===== src/rtl/flash_boot_loader_if.sv =====
// Bundle of the boot loader's control, SPI-engine and memory-write signals.
// master = the boot loader, slave = the surrounding system (CPU decode, SPI master, memory).
interface flash_boot_loader_if #(
  parameter int LEN_W  = 16,
  parameter int MEM_AW = 19
);
  logic              start;
  logic [23:0]       flash_addr;
  logic [MEM_AW-1:0] dest_addr;
  logic [LEN_W-1:0]  byte_count;
  logic              busy;
  logic              done;
  logic              cpu_req;
  logic              cpu_gnt;
  logic              spi_start;
  logic [7:0]        spi_tx;
  logic [7:0]        spi_rx;
  logic              spi_busy;
  logic              seq_flash_cs_n;
  logic [MEM_AW-1:0] mem_addr;
  logic [7:0]        mem_data;
  logic              mem_we;

  modport master (
    input  start, flash_addr, dest_addr, byte_count, cpu_req, spi_rx, spi_busy,
    output busy, done, cpu_gnt, spi_start, spi_tx, seq_flash_cs_n, mem_addr, mem_data, mem_we
  );

  modport slave (
    output start, flash_addr, dest_addr, byte_count, cpu_req, spi_rx, spi_busy,
    input  busy, done, cpu_gnt, spi_start, spi_tx, seq_flash_cs_n, mem_addr, mem_data, mem_we
  );
endinterface


===== src/rtl/flash_boot_loader.sv =====
// Flash-to-memory copy sequencer sharing the SPI master with the CPU path.
// Optional FLASH_FAST_READ_EN: use FAST READ (0x0B) with one dummy byte after the address.
module flash_boot_loader #(
  parameter int LEN_W  = 16,
  parameter int MEM_AW = 19
) (
  input logic                 clk,
  input logic                 rst_n,
  flash_boot_loader_if.master bus
);
  typedef enum logic [3:0] {
    IDLE, WAIT_BUS, CMD, A2, A1, A0,
`ifdef FLASH_FAST_READ_EN
    DUMMY,
`endif
    DATA, WR, FINISH
  } state_t;

`ifdef FLASH_FAST_READ_EN
  localparam logic [7:0] READ_CMD = 8'h0B;
`else
  localparam logic [7:0] READ_CMD = 8'h03;
`endif

  state_t            state_reg, state_next;
  logic [1:0]        phase_reg, phase_next;
  logic [23:0]       faddr_reg, faddr_next;
  logic [MEM_AW-1:0] addr_reg, addr_next;
  logic [LEN_W-1:0]  rem_reg, rem_next;
  logic              busy_reg, busy_next;
  logic              done_reg, done_next;
  logic              gnt_reg, gnt_next;
  logic              spi_start_reg, spi_start_next;
  logic [7:0]        spi_tx_reg, spi_tx_next;
  logic              cs_n_reg, cs_n_next;
  logic [MEM_AW-1:0] mem_addr_reg, mem_addr_next;
  logic [7:0]        mem_data_reg, mem_data_next;
  logic              mem_we_reg, mem_we_next;
  logic [7:0]        tx_byte;
  state_t            after_byte;

  always_ff @(posedge clk or negedge rst_n) begin
    if (!rst_n) begin
      state_reg     <= IDLE;
      phase_reg     <= 2'd0;
      faddr_reg     <= '0;
      addr_reg      <= '0;
      rem_reg       <= '0;
      busy_reg      <= 1'b0;
      done_reg      <= 1'b0;
      gnt_reg       <= 1'b1;
      spi_start_reg <= 1'b0;
      spi_tx_reg    <= 8'hFF;
      cs_n_reg      <= 1'b1;
      mem_addr_reg  <= '0;
      mem_data_reg  <= '0;
      mem_we_reg    <= 1'b0;
    end else begin
      state_reg     <= state_next;
      phase_reg     <= phase_next;
      faddr_reg     <= faddr_next;
      addr_reg      <= addr_next;
      rem_reg       <= rem_next;
      busy_reg      <= busy_next;
      done_reg      <= done_next;
      gnt_reg       <= gnt_next;
      spi_start_reg <= spi_start_next;
      spi_tx_reg    <= spi_tx_next;
      cs_n_reg      <= cs_n_next;
      mem_addr_reg  <= mem_addr_next;
      mem_data_reg  <= mem_data_next;
      mem_we_reg    <= mem_we_next;
    end
  end

  // Byte to shift out and the state that follows it for each transfer state.
  always_comb begin
    tx_byte    = 8'hFF;
    after_byte = DATA;
    case (state_reg)
      CMD: begin tx_byte = READ_CMD;         after_byte = A2; end
      A2:  begin tx_byte = faddr_reg[23:16]; after_byte = A1; end
      A1:  begin tx_byte = faddr_reg[15:8];  after_byte = A0; end
`ifdef FLASH_FAST_READ_EN
      A0:  begin tx_byte = faddr_reg[7:0];   after_byte = DUMMY; end
`else
      A0:  begin tx_byte = faddr_reg[7:0];   after_byte = DATA; end
`endif
      DATA:    after_byte = WR;
      default: after_byte = DATA;
    endcase
  end

  always_comb begin
    state_next     = state_reg;
    phase_next     = phase_reg;
    faddr_next     = faddr_reg;
    addr_next      = addr_reg;
    rem_next       = rem_reg;
    busy_next      = busy_reg;
    done_next      = 1'b0;
    gnt_next       = gnt_reg;
    spi_start_next = 1'b0;
    spi_tx_next    = spi_tx_reg;
    cs_n_next      = cs_n_reg;
    mem_addr_next  = mem_addr_reg;
    mem_data_next  = mem_data_reg;
    mem_we_next    = 1'b0;

    case (state_reg)
      IDLE: begin
        gnt_next = 1'b1;
        if (bus.start) begin
          faddr_next = bus.flash_addr;
          addr_next  = bus.dest_addr;
          rem_next   = bus.byte_count;
          busy_next  = 1'b1;
          state_next = (bus.byte_count == '0) ? FINISH : WAIT_BUS;
        end
      end
      WAIT_BUS: begin
        // Only take the engine between CPU bytes, never in the middle of one.
        if (!bus.cpu_req && !bus.spi_busy) begin
          gnt_next   = 1'b0;
          cs_n_next  = 1'b0;
          phase_next = 2'd0;
          state_next = CMD;
        end
      end
      WR: begin
        mem_we_next   = 1'b1;
        mem_addr_next = addr_reg;
        addr_next     = addr_reg + MEM_AW'(1);
        rem_next      = rem_reg - LEN_W'(1);
        state_next    = (rem_reg == LEN_W'(1)) ? FINISH : DATA;
      end
      FINISH: begin
        cs_n_next  = 1'b1;
        done_next  = 1'b1;
        busy_next  = 1'b0;
        state_next = IDLE;
      end
      default: begin
        // Phases: 0 launch, 1 pulse cycle, 2 busy not yet trusted, 3 wait for idle.
        case (phase_reg)
          2'd0: begin
            spi_start_next = 1'b1;
            spi_tx_next    = tx_byte;
            phase_next     = 2'd1;
          end
          2'd1: phase_next = 2'd2;
          2'd2: phase_next = 2'd3;
          default: begin
            if (!bus.spi_busy) begin
              phase_next = 2'd0;
              state_next = after_byte;
              if (state_reg == DATA) mem_data_next = bus.spi_rx;
            end
          end
        endcase
      end
    endcase
  end

  assign bus.busy           = busy_reg;
  assign bus.done           = done_reg;
  assign bus.cpu_gnt        = gnt_reg;
  assign bus.spi_start      = spi_start_reg;
  assign bus.spi_tx         = spi_tx_reg;
  assign bus.seq_flash_cs_n = cs_n_reg;
  assign bus.mem_addr       = mem_addr_reg;
  assign bus.mem_data       = mem_data_reg;
  assign bus.mem_we         = mem_we_reg;
endmodule


===== src/flat_wrapper.sv =====
// flat-port wrapper written by rule: the top's interface ports become plain ports
module flash_boot_loader_flat 
#(
  parameter int LEN_W  = 16,
  parameter int MEM_AW = 19
)
  (clk, rst_n, bus_start, bus_flash_addr, bus_dest_addr, bus_byte_count, bus_cpu_req, bus_spi_rx, bus_spi_busy, bus_busy, bus_done, bus_cpu_gnt, bus_spi_start, bus_spi_tx, bus_seq_flash_cs_n, bus_mem_addr, bus_mem_data, bus_mem_we);
  flash_boot_loader_if #(.LEN_W(LEN_W), .MEM_AW(MEM_AW)) bus_i ();
  input logic clk;
  input logic rst_n;
  input wire logic [$bits(bus_i.start)-1:0] bus_start;
  input wire logic [$bits(bus_i.flash_addr)-1:0] bus_flash_addr;
  input wire logic [$bits(bus_i.dest_addr)-1:0] bus_dest_addr;
  input wire logic [$bits(bus_i.byte_count)-1:0] bus_byte_count;
  input wire logic [$bits(bus_i.cpu_req)-1:0] bus_cpu_req;
  input wire logic [$bits(bus_i.spi_rx)-1:0] bus_spi_rx;
  input wire logic [$bits(bus_i.spi_busy)-1:0] bus_spi_busy;
  output wire logic [$bits(bus_i.busy)-1:0] bus_busy;
  output wire logic [$bits(bus_i.done)-1:0] bus_done;
  output wire logic [$bits(bus_i.cpu_gnt)-1:0] bus_cpu_gnt;
  output wire logic [$bits(bus_i.spi_start)-1:0] bus_spi_start;
  output wire logic [$bits(bus_i.spi_tx)-1:0] bus_spi_tx;
  output wire logic [$bits(bus_i.seq_flash_cs_n)-1:0] bus_seq_flash_cs_n;
  output wire logic [$bits(bus_i.mem_addr)-1:0] bus_mem_addr;
  output wire logic [$bits(bus_i.mem_data)-1:0] bus_mem_data;
  output wire logic [$bits(bus_i.mem_we)-1:0] bus_mem_we;
  assign bus_i.start = bus_start;
  assign bus_i.flash_addr = bus_flash_addr;
  assign bus_i.dest_addr = bus_dest_addr;
  assign bus_i.byte_count = bus_byte_count;
  assign bus_i.cpu_req = bus_cpu_req;
  assign bus_i.spi_rx = bus_spi_rx;
  assign bus_i.spi_busy = bus_spi_busy;
  assign bus_busy = bus_i.busy;
  assign bus_done = bus_i.done;
  assign bus_cpu_gnt = bus_i.cpu_gnt;
  assign bus_spi_start = bus_i.spi_start;
  assign bus_spi_tx = bus_i.spi_tx;
  assign bus_seq_flash_cs_n = bus_i.seq_flash_cs_n;
  assign bus_mem_addr = bus_i.mem_addr;
  assign bus_mem_data = bus_i.mem_data;
  assign bus_mem_we = bus_i.mem_we;
  flash_boot_loader #(.LEN_W(LEN_W), .MEM_AW(MEM_AW)) u_core (.clk(clk), .rst_n(rst_n), .bus(bus_i));
endmodule

===== config.mk =====
export PLATFORM = ihp-sg13g2
export DESIGN_NAME = flash_boot_loader_flat
export DESIGN_NICKNAME = d
export VERILOG_FILES = /design/src/rtl/flash_boot_loader_if.sv /design/src/rtl/flash_boot_loader.sv /design/src/flat_wrapper.sv
export SDC_FILE = /design/constraint.sdc
export NUM_CORES = 1
export LEC_CHECK = 0
export BUFFER_PORTS_ARGS = -buffer_cell sg13g2_buf_4
export CAP_MARGIN = 5
export CORE_MARGIN = 25
export CORE_UTILIZATION = 35
export CTS_CLUSTER_DIAMETER = 200
export DETAILED_ROUTE_END_ITERATION = 8
export GPL_TIMING_DRIVEN = 0
export PLACE_DENSITY_LB_ADDON = 0.08
export SLEW_MARGIN = 20
export SYNTH_ARGS = -nofsm -noshare
export SYNTH_HDL_FRONTEND = slang
export SYNTH_SLANG_ARGS = --single-unit

===== constraint.sdc =====
create_clock -name clk -period 1.8 [get_ports clk]
set_input_delay 0.45 -clock clk [delete_from_list [all_inputs] [get_ports clk]]
set_output_delay 0.45 -clock clk [all_outputs]
set_load 0.02 [all_outputs]

## After elaboration in Yosys (flattened, before gate mapping)

Cells that the tools add are included.

- Output and inout bits: 41
- RAM bits: 0
- Bits in read-only memories: 0
- Bits of input ports: 72
- Register bits: 106
- Logic and storage cells: 84
- Memories: 0
- Bits in latches: 0

- Add/sub/neg operators: 2
- Multiplexer cells: 26
- Magnitude comparators: 0
- Reductions and logical operators: 22
- Multiply operators: 0
- Bitwise operators: 4
- Div/mod/pow operators: 0
- Shifts and indexed selects: 0
- Equal/unequal tests: 16

Operators by type and width:

| kind | number |
|---|---|
| $pmux 19 s2 | 1 |
| $pmux 16 s2 | 1 |
| $pmux 8 s4 | 1 |
| $mux 4 | 6 |
| $add 19x1->19 const B | 1 |
| $mux 19 | 1 |
| $eq 16x1->1 const B | 1 |
| $eq 4x3->1 const B | 4 |
| $logic_not 16->1 | 1 |
| $mux 16 | 1 |
| $pmux 4 s4 | 1 |
| $sub 16x1->16 const B | 1 |
| $ne 5x1->1 const B | 3 |
| $pmux 3 s4 | 1 |
| $reduce_and 2->1 | 6 |
| $eq 4x2->1 const B | 2 |
| $reduce_and 4->1 | 2 |
| $reduce_bool 2->1 | 4 |
| $mux 1 | 6 |
| $pmux 1 s2 | 3 |
| $pmux 2 s3 | 1 |
| $reduce_or 3->1 | 2 |
| $eq 4x1->1 const B | 1 |
| $eq 4x4->1 const B | 1 |
| 13 further kinds | 18 |

## Logic depth before layout (Yosys ltp)

- Depth after elaboration: 5
- Gate-level depth with buffers: 9

## Least setup slack after synthesis

No wires, ideal clock.

- Kind: in2reg
- Start point: in bus_spi_busy
- End point: reg u_core.mem_data_reg[0] (netlist: u_core.bus.mem_data[0])
- Cell stages on the path: 5
- Buffers on the path: 2
- Arrival: 1118 ps
- Library setup time: 122 ps
- Slack: 560 ps
- Required time: 1678 ps
- Cells stage by stage: nand3b_1 > buf_1 > nor4_1 > buf_1 > mux2_1

- Word-level cells in the longest chain between the ends: 2

RTL lines:

| item | line | source |
|---|---|---|
| start: declaration | flat_wrapper.sv:17 | `input wire logic [$bits(bus_i.spi_busy)-1:0] bus_spi_busy;` |
| $not 1->1 (no line) | -- |  |
| $reduce_and 4->1 (no line) | -- |  |
| end signal: assignment | flash_boot_loader.sv:71 | `mem_data_reg <= mem_data_next;` |
| end: declaration | flash_boot_loader.sv:37 | `logic [7:0] mem_data_reg, mem_data_next;` |

Every way passes these cells.
A chain may end at the register's enable or synchronous reset.

## Worst setup path after layout

- Start point: reg u_core.state_reg[1]
- End point: reg u_core.faddr_reg[4]

- Word-level cells in the longest chain between the ends: 2

RTL lines:

| item | line | source |
|---|---|---|
| start: declaration | flash_boot_loader.sv:25 | `state_t state_reg, state_next;` |
| start signal: assignment | flash_boot_loader.sv:59 | `state_reg <= state_next;` |
| $logic_not 4->1 | flash_boot_loader.sv:110 | `case (state_reg)` |
| $reduce_and 2->1 (no line) | -- |  |
| end signal: assignment | flash_boot_loader.sv:61 | `faddr_reg <= faddr_next;` |
| end: declaration | flash_boot_loader.sv:27 | `logic [23:0] faddr_reg, faddr_next;` |

Every way passes these cells.

==> run_results.csv <==
group,metric,value,unit
place,dpl_cell_area,11400,µm²
power,ir_drop,10.6,mV
floorplan,std_cell_rows,43,
critical_path,worstPathMaxFanout,8,
yosys,ys_types,32,
critical_path,critPathCapture,"u_core.faddr_reg[4]",
floorplan,tap_cells,0,
yosys,yosys_register_bits,106,
route,route.metal3.wl,11400,µm
clock_network,cts-root-buf,"buf_8",
yosys,synth-simple-area-share,17.5,%
yosys,synth_compound_area_share,11.4,%
yosys,syn_area,9490,µm²
yosys,synth_comb_area_leader,"simple AND/OR/NAND/NOR gates",
finish,diodes,0,
critical_path,crit_type,"reg2reg",
route,wire_per_inst,33.0,µm
yosys,ys_warn_count,1,
sta,tightestPinTransition,438,ps
route,num_vias,4340,
route,drt-metal2-wl,11600,µm
route,drtPass1Iterations,4,
sta,finalSetupViolations,0,
floorplan,dieArea,46100,µm²
finish,seqCellArea,5190,µm²
critical_path,reg2reg_depth,10,
critical_path,required,1980,ps
finish,fin_nets,772,
sta,rsz0062_at_grt,"no",
sta,relSlewSlack,82.5,%
yosys,synth_area_per_cell,18.0,µm²
clock_network,clock-sinks,106,
global_route,gr-total-overflow,0,
floorplan,ioPinCount,113,
critical_path,r2r-end,"u_core.faddr_reg[4]",
finish,drive_gt1_share,23.2,%
finish,fillCellCount,1579,
yosys,synth_mux_area_share,9.37,%
route,routed_wl,23200,µm
sta,drv_fanout,1,
sta,tns,0,ps
job,max-cap-violations,0,
power,cellLeakagePower,986,nW
yosys,synth_xor_area_share,0.153,%
place,dp_slack,-326,ps
yosys,syn_inst,526,
sta,clock-skew-final,5.03,ps
finish,design_area,12300,µm²
run_status,status,"complete, but fails checks",
place,hpwl,18500,µm
critical_path,end_kind,"flop",
floorplan,initial_core_util,35.6,%
clock_network,htreeDepth,4,
floorplan,core_area,26700,µm²
route,drt_iter0_drc,206,
yosys,seq_area_frac_synth,54.7,%
route,viasPerCell,6.16,
finish,syn2layout_area_growth,29.1,%
power,power.density,584,nW/µm²
floorplan,die_w,215,µm
yosys,mappedNetlistNets,598,
sta,post-route-period-util,92.8,%
sta,maxSlewViolCount,0,
power,power,7.16,mW
run_status,violations,"fanout limit",
clock_network,clk_latency,300,ps
global_route,grt_start_max_net_pins,17,
floorplan,die_h,215,µm
finish,largest_register_ffs,24,
global_route,grtUsageTotal,6.84,%
global_route,grt_pass1_wl,34600,µm
finish,multiInputGateArea,3650,µm²
clock_network,cts_buffers,17,
sta,hold_viol,0,
route,wl_metal4,178,µm
critical_path,cp-start-kind,"flop",
route,antenna_left,0,
clock_network,cts_buffer_depth,2,
sta,clock.fmax,0.599,GHz
global_route,antenna_found_initial,0,
critical_path,reg2reg_from,"u_core.state_reg[1]",
worst_hold_path,hp-class,"reg2reg",
place,gp_congestion,0.557,
sta,fin_crit,1670,ps
clock_network,path_clk_slew,30,ps
critical_path,crit_arrival,1850,ps
global_route,grt_pass1_vias,4751,
critical_path,r2r_slack,130,ps
yosys,ys.flop_type,"dfrbpq_1",
sta,setup_ws,130,ps
route,drc_errors,0,
clock_network,tritoncts,"built",
place,placement.io_buffers,112,
finish,post-route-util,45.9,%
critical_path,cp-startpoint,"u_core.state_reg[1]",
[layout by cell type (no fill, tap or decap), types with 5 or more instances in the layout]
cell and count:
a21o_1 6, a21oi_1 27, a221oi_1 5, a22oi_1 18, and2_1 12, buf_1 54
buf_16 16, buf_2 14, buf_4 120, buf_8 7, dfrbpq_1 106, inv_1 44
mux2_1 49, nand2_1 46, nand2b_1 8, nand3_1 26, nand3b_1 7, nand4_1 8
nor2_1 26, nor3_1 15, nor4_1 11, o21ai_1 53
[Yosys cell counts, types with 2 or more instances]
library cell / count / area share (%)
nand3b_1: 7 / 0.94
a22oi_1: 18 / 2.1
inv_1: 39 / 2.2
nor2b_1: 3 / 0.29
a21o_1: 6 / 0.80
or3_1: 2 / 0.27
or2_1: 3 / 0.29
and3_1: 4 / 0.54
and2_1: 12 / 1.1
nand3_1: 26 / 2.5
buf_8: 5 / 1.2
buf_2: 9 / 0.86
and4_1: 4 / 0.61
mux2_1: 49 / 9.4
a21oi_1: 27 / 2.6
nand4_1: 8 / 0.92
nand2_1: 46 / 3.5
nor4_1: 11 / 1.3
nor4_2: 2 / 0.46
nor2_1: 26 / 2.0
buf_1: 19 / 1.5
a221oi_1: 5 / 0.76
nand2b_1: 8 / 0.76
or4_1: 3 / 0.46
buf_4: 6 / 0.92
dfrbpq_1: 106 / 55
o21ai_1: 53 / 5.1
nor3_1: 15 / 1.4
[how the worst min path moves through the flow]
stage,startpoint,slack (ps),end,depth (start not counted)
after floorplan,u_core.bus.cpu_gnt,260,u_core.bus.cpu_gnt,2
after global placement,u_core.bus.spi_tx[6],280,u_core.bus.spi_tx[6],2
after CTS,u_core.bus.spi_tx[6],290,u_core.bus.spi_tx[6],2
final,u_core.bus.spi_tx[7],280,u_core.bus.spi_tx[7],2
after detailed placement,u_core.bus.spi_tx[6],280,u_core.bus.spi_tx[6],2
after global routing,bus_byte_count[13],290,u_core.rem_reg[13],3
[power by group]
part	internal (mW)	switching (mW)	total, mW
clock network	1.34	0.710	2.05
registers	3.56	0.127	3.69
logic	0.670	0.748	1.42
[kinds of logic (layout without fill, tap and decap cells)]
group,count (synthesis),in the layout
buf+inv,79,257
mux,49,49
compound gates,110,110
xor+xnor,1,1
simple gates,181,181
flops,106,106
[metrics by stage]
| stage | hold slack (ps) | std cells |
|---|---|---|
| floorplan | 262 | 526 |
| global placement | 275 | 638 |
| detailed placement | 279 | 677 |
| CTS | 287 | 704 |
| global route | 295 | 704 |
| finish | 281 | 704 |
[layout make-up]
cell class	count	area share, %
Sequential cell	106	42.4
Clock inverter	6	0.267
Buffer	39	3.46
Timing Repair Buffer	155	16.1
Inverter	40	1.84
Multi-Input combinational cell	341	29.8
Clock buffer	17	6.11
[worst max-delay path, stage by stage, from the launching register on]
cell and delay, ps:
dfrbpq_1 210, buf_8 90, buf_2 130, nor4_2 170
and2_1 120, buf_2 120, buf_4 120, buf_2 130
buf_2 160, buf_8 120, mux2_1 160
[routing by layer]
| layer | track usage (%) | vias up | share of wire (%) |
|---|---|---|---|
| Metal2 | 15.4 | 2017 | 50 |
| Metal3 | 12.2 | 42 | 49 |
| Metal5 | 0 | - | 0 |
| Metal4 | 0.0577 | 0 | 0.77 |
| Metal1 | - | 2281 | - |
[timing repair]
| item | in CTS | in global routing |
|---|---|---|
| pin swaps | 2 | 0 |
| resized for setup | 5 | 7 |
| setup buffers | 4 | 0 |
| endpoints found under the hold margin | 0 | 0 |
| hold buffers | 0 | 0 |
| setup endpoints to repair | 19 | 22 |
Power figures use the tool's default switching activity.
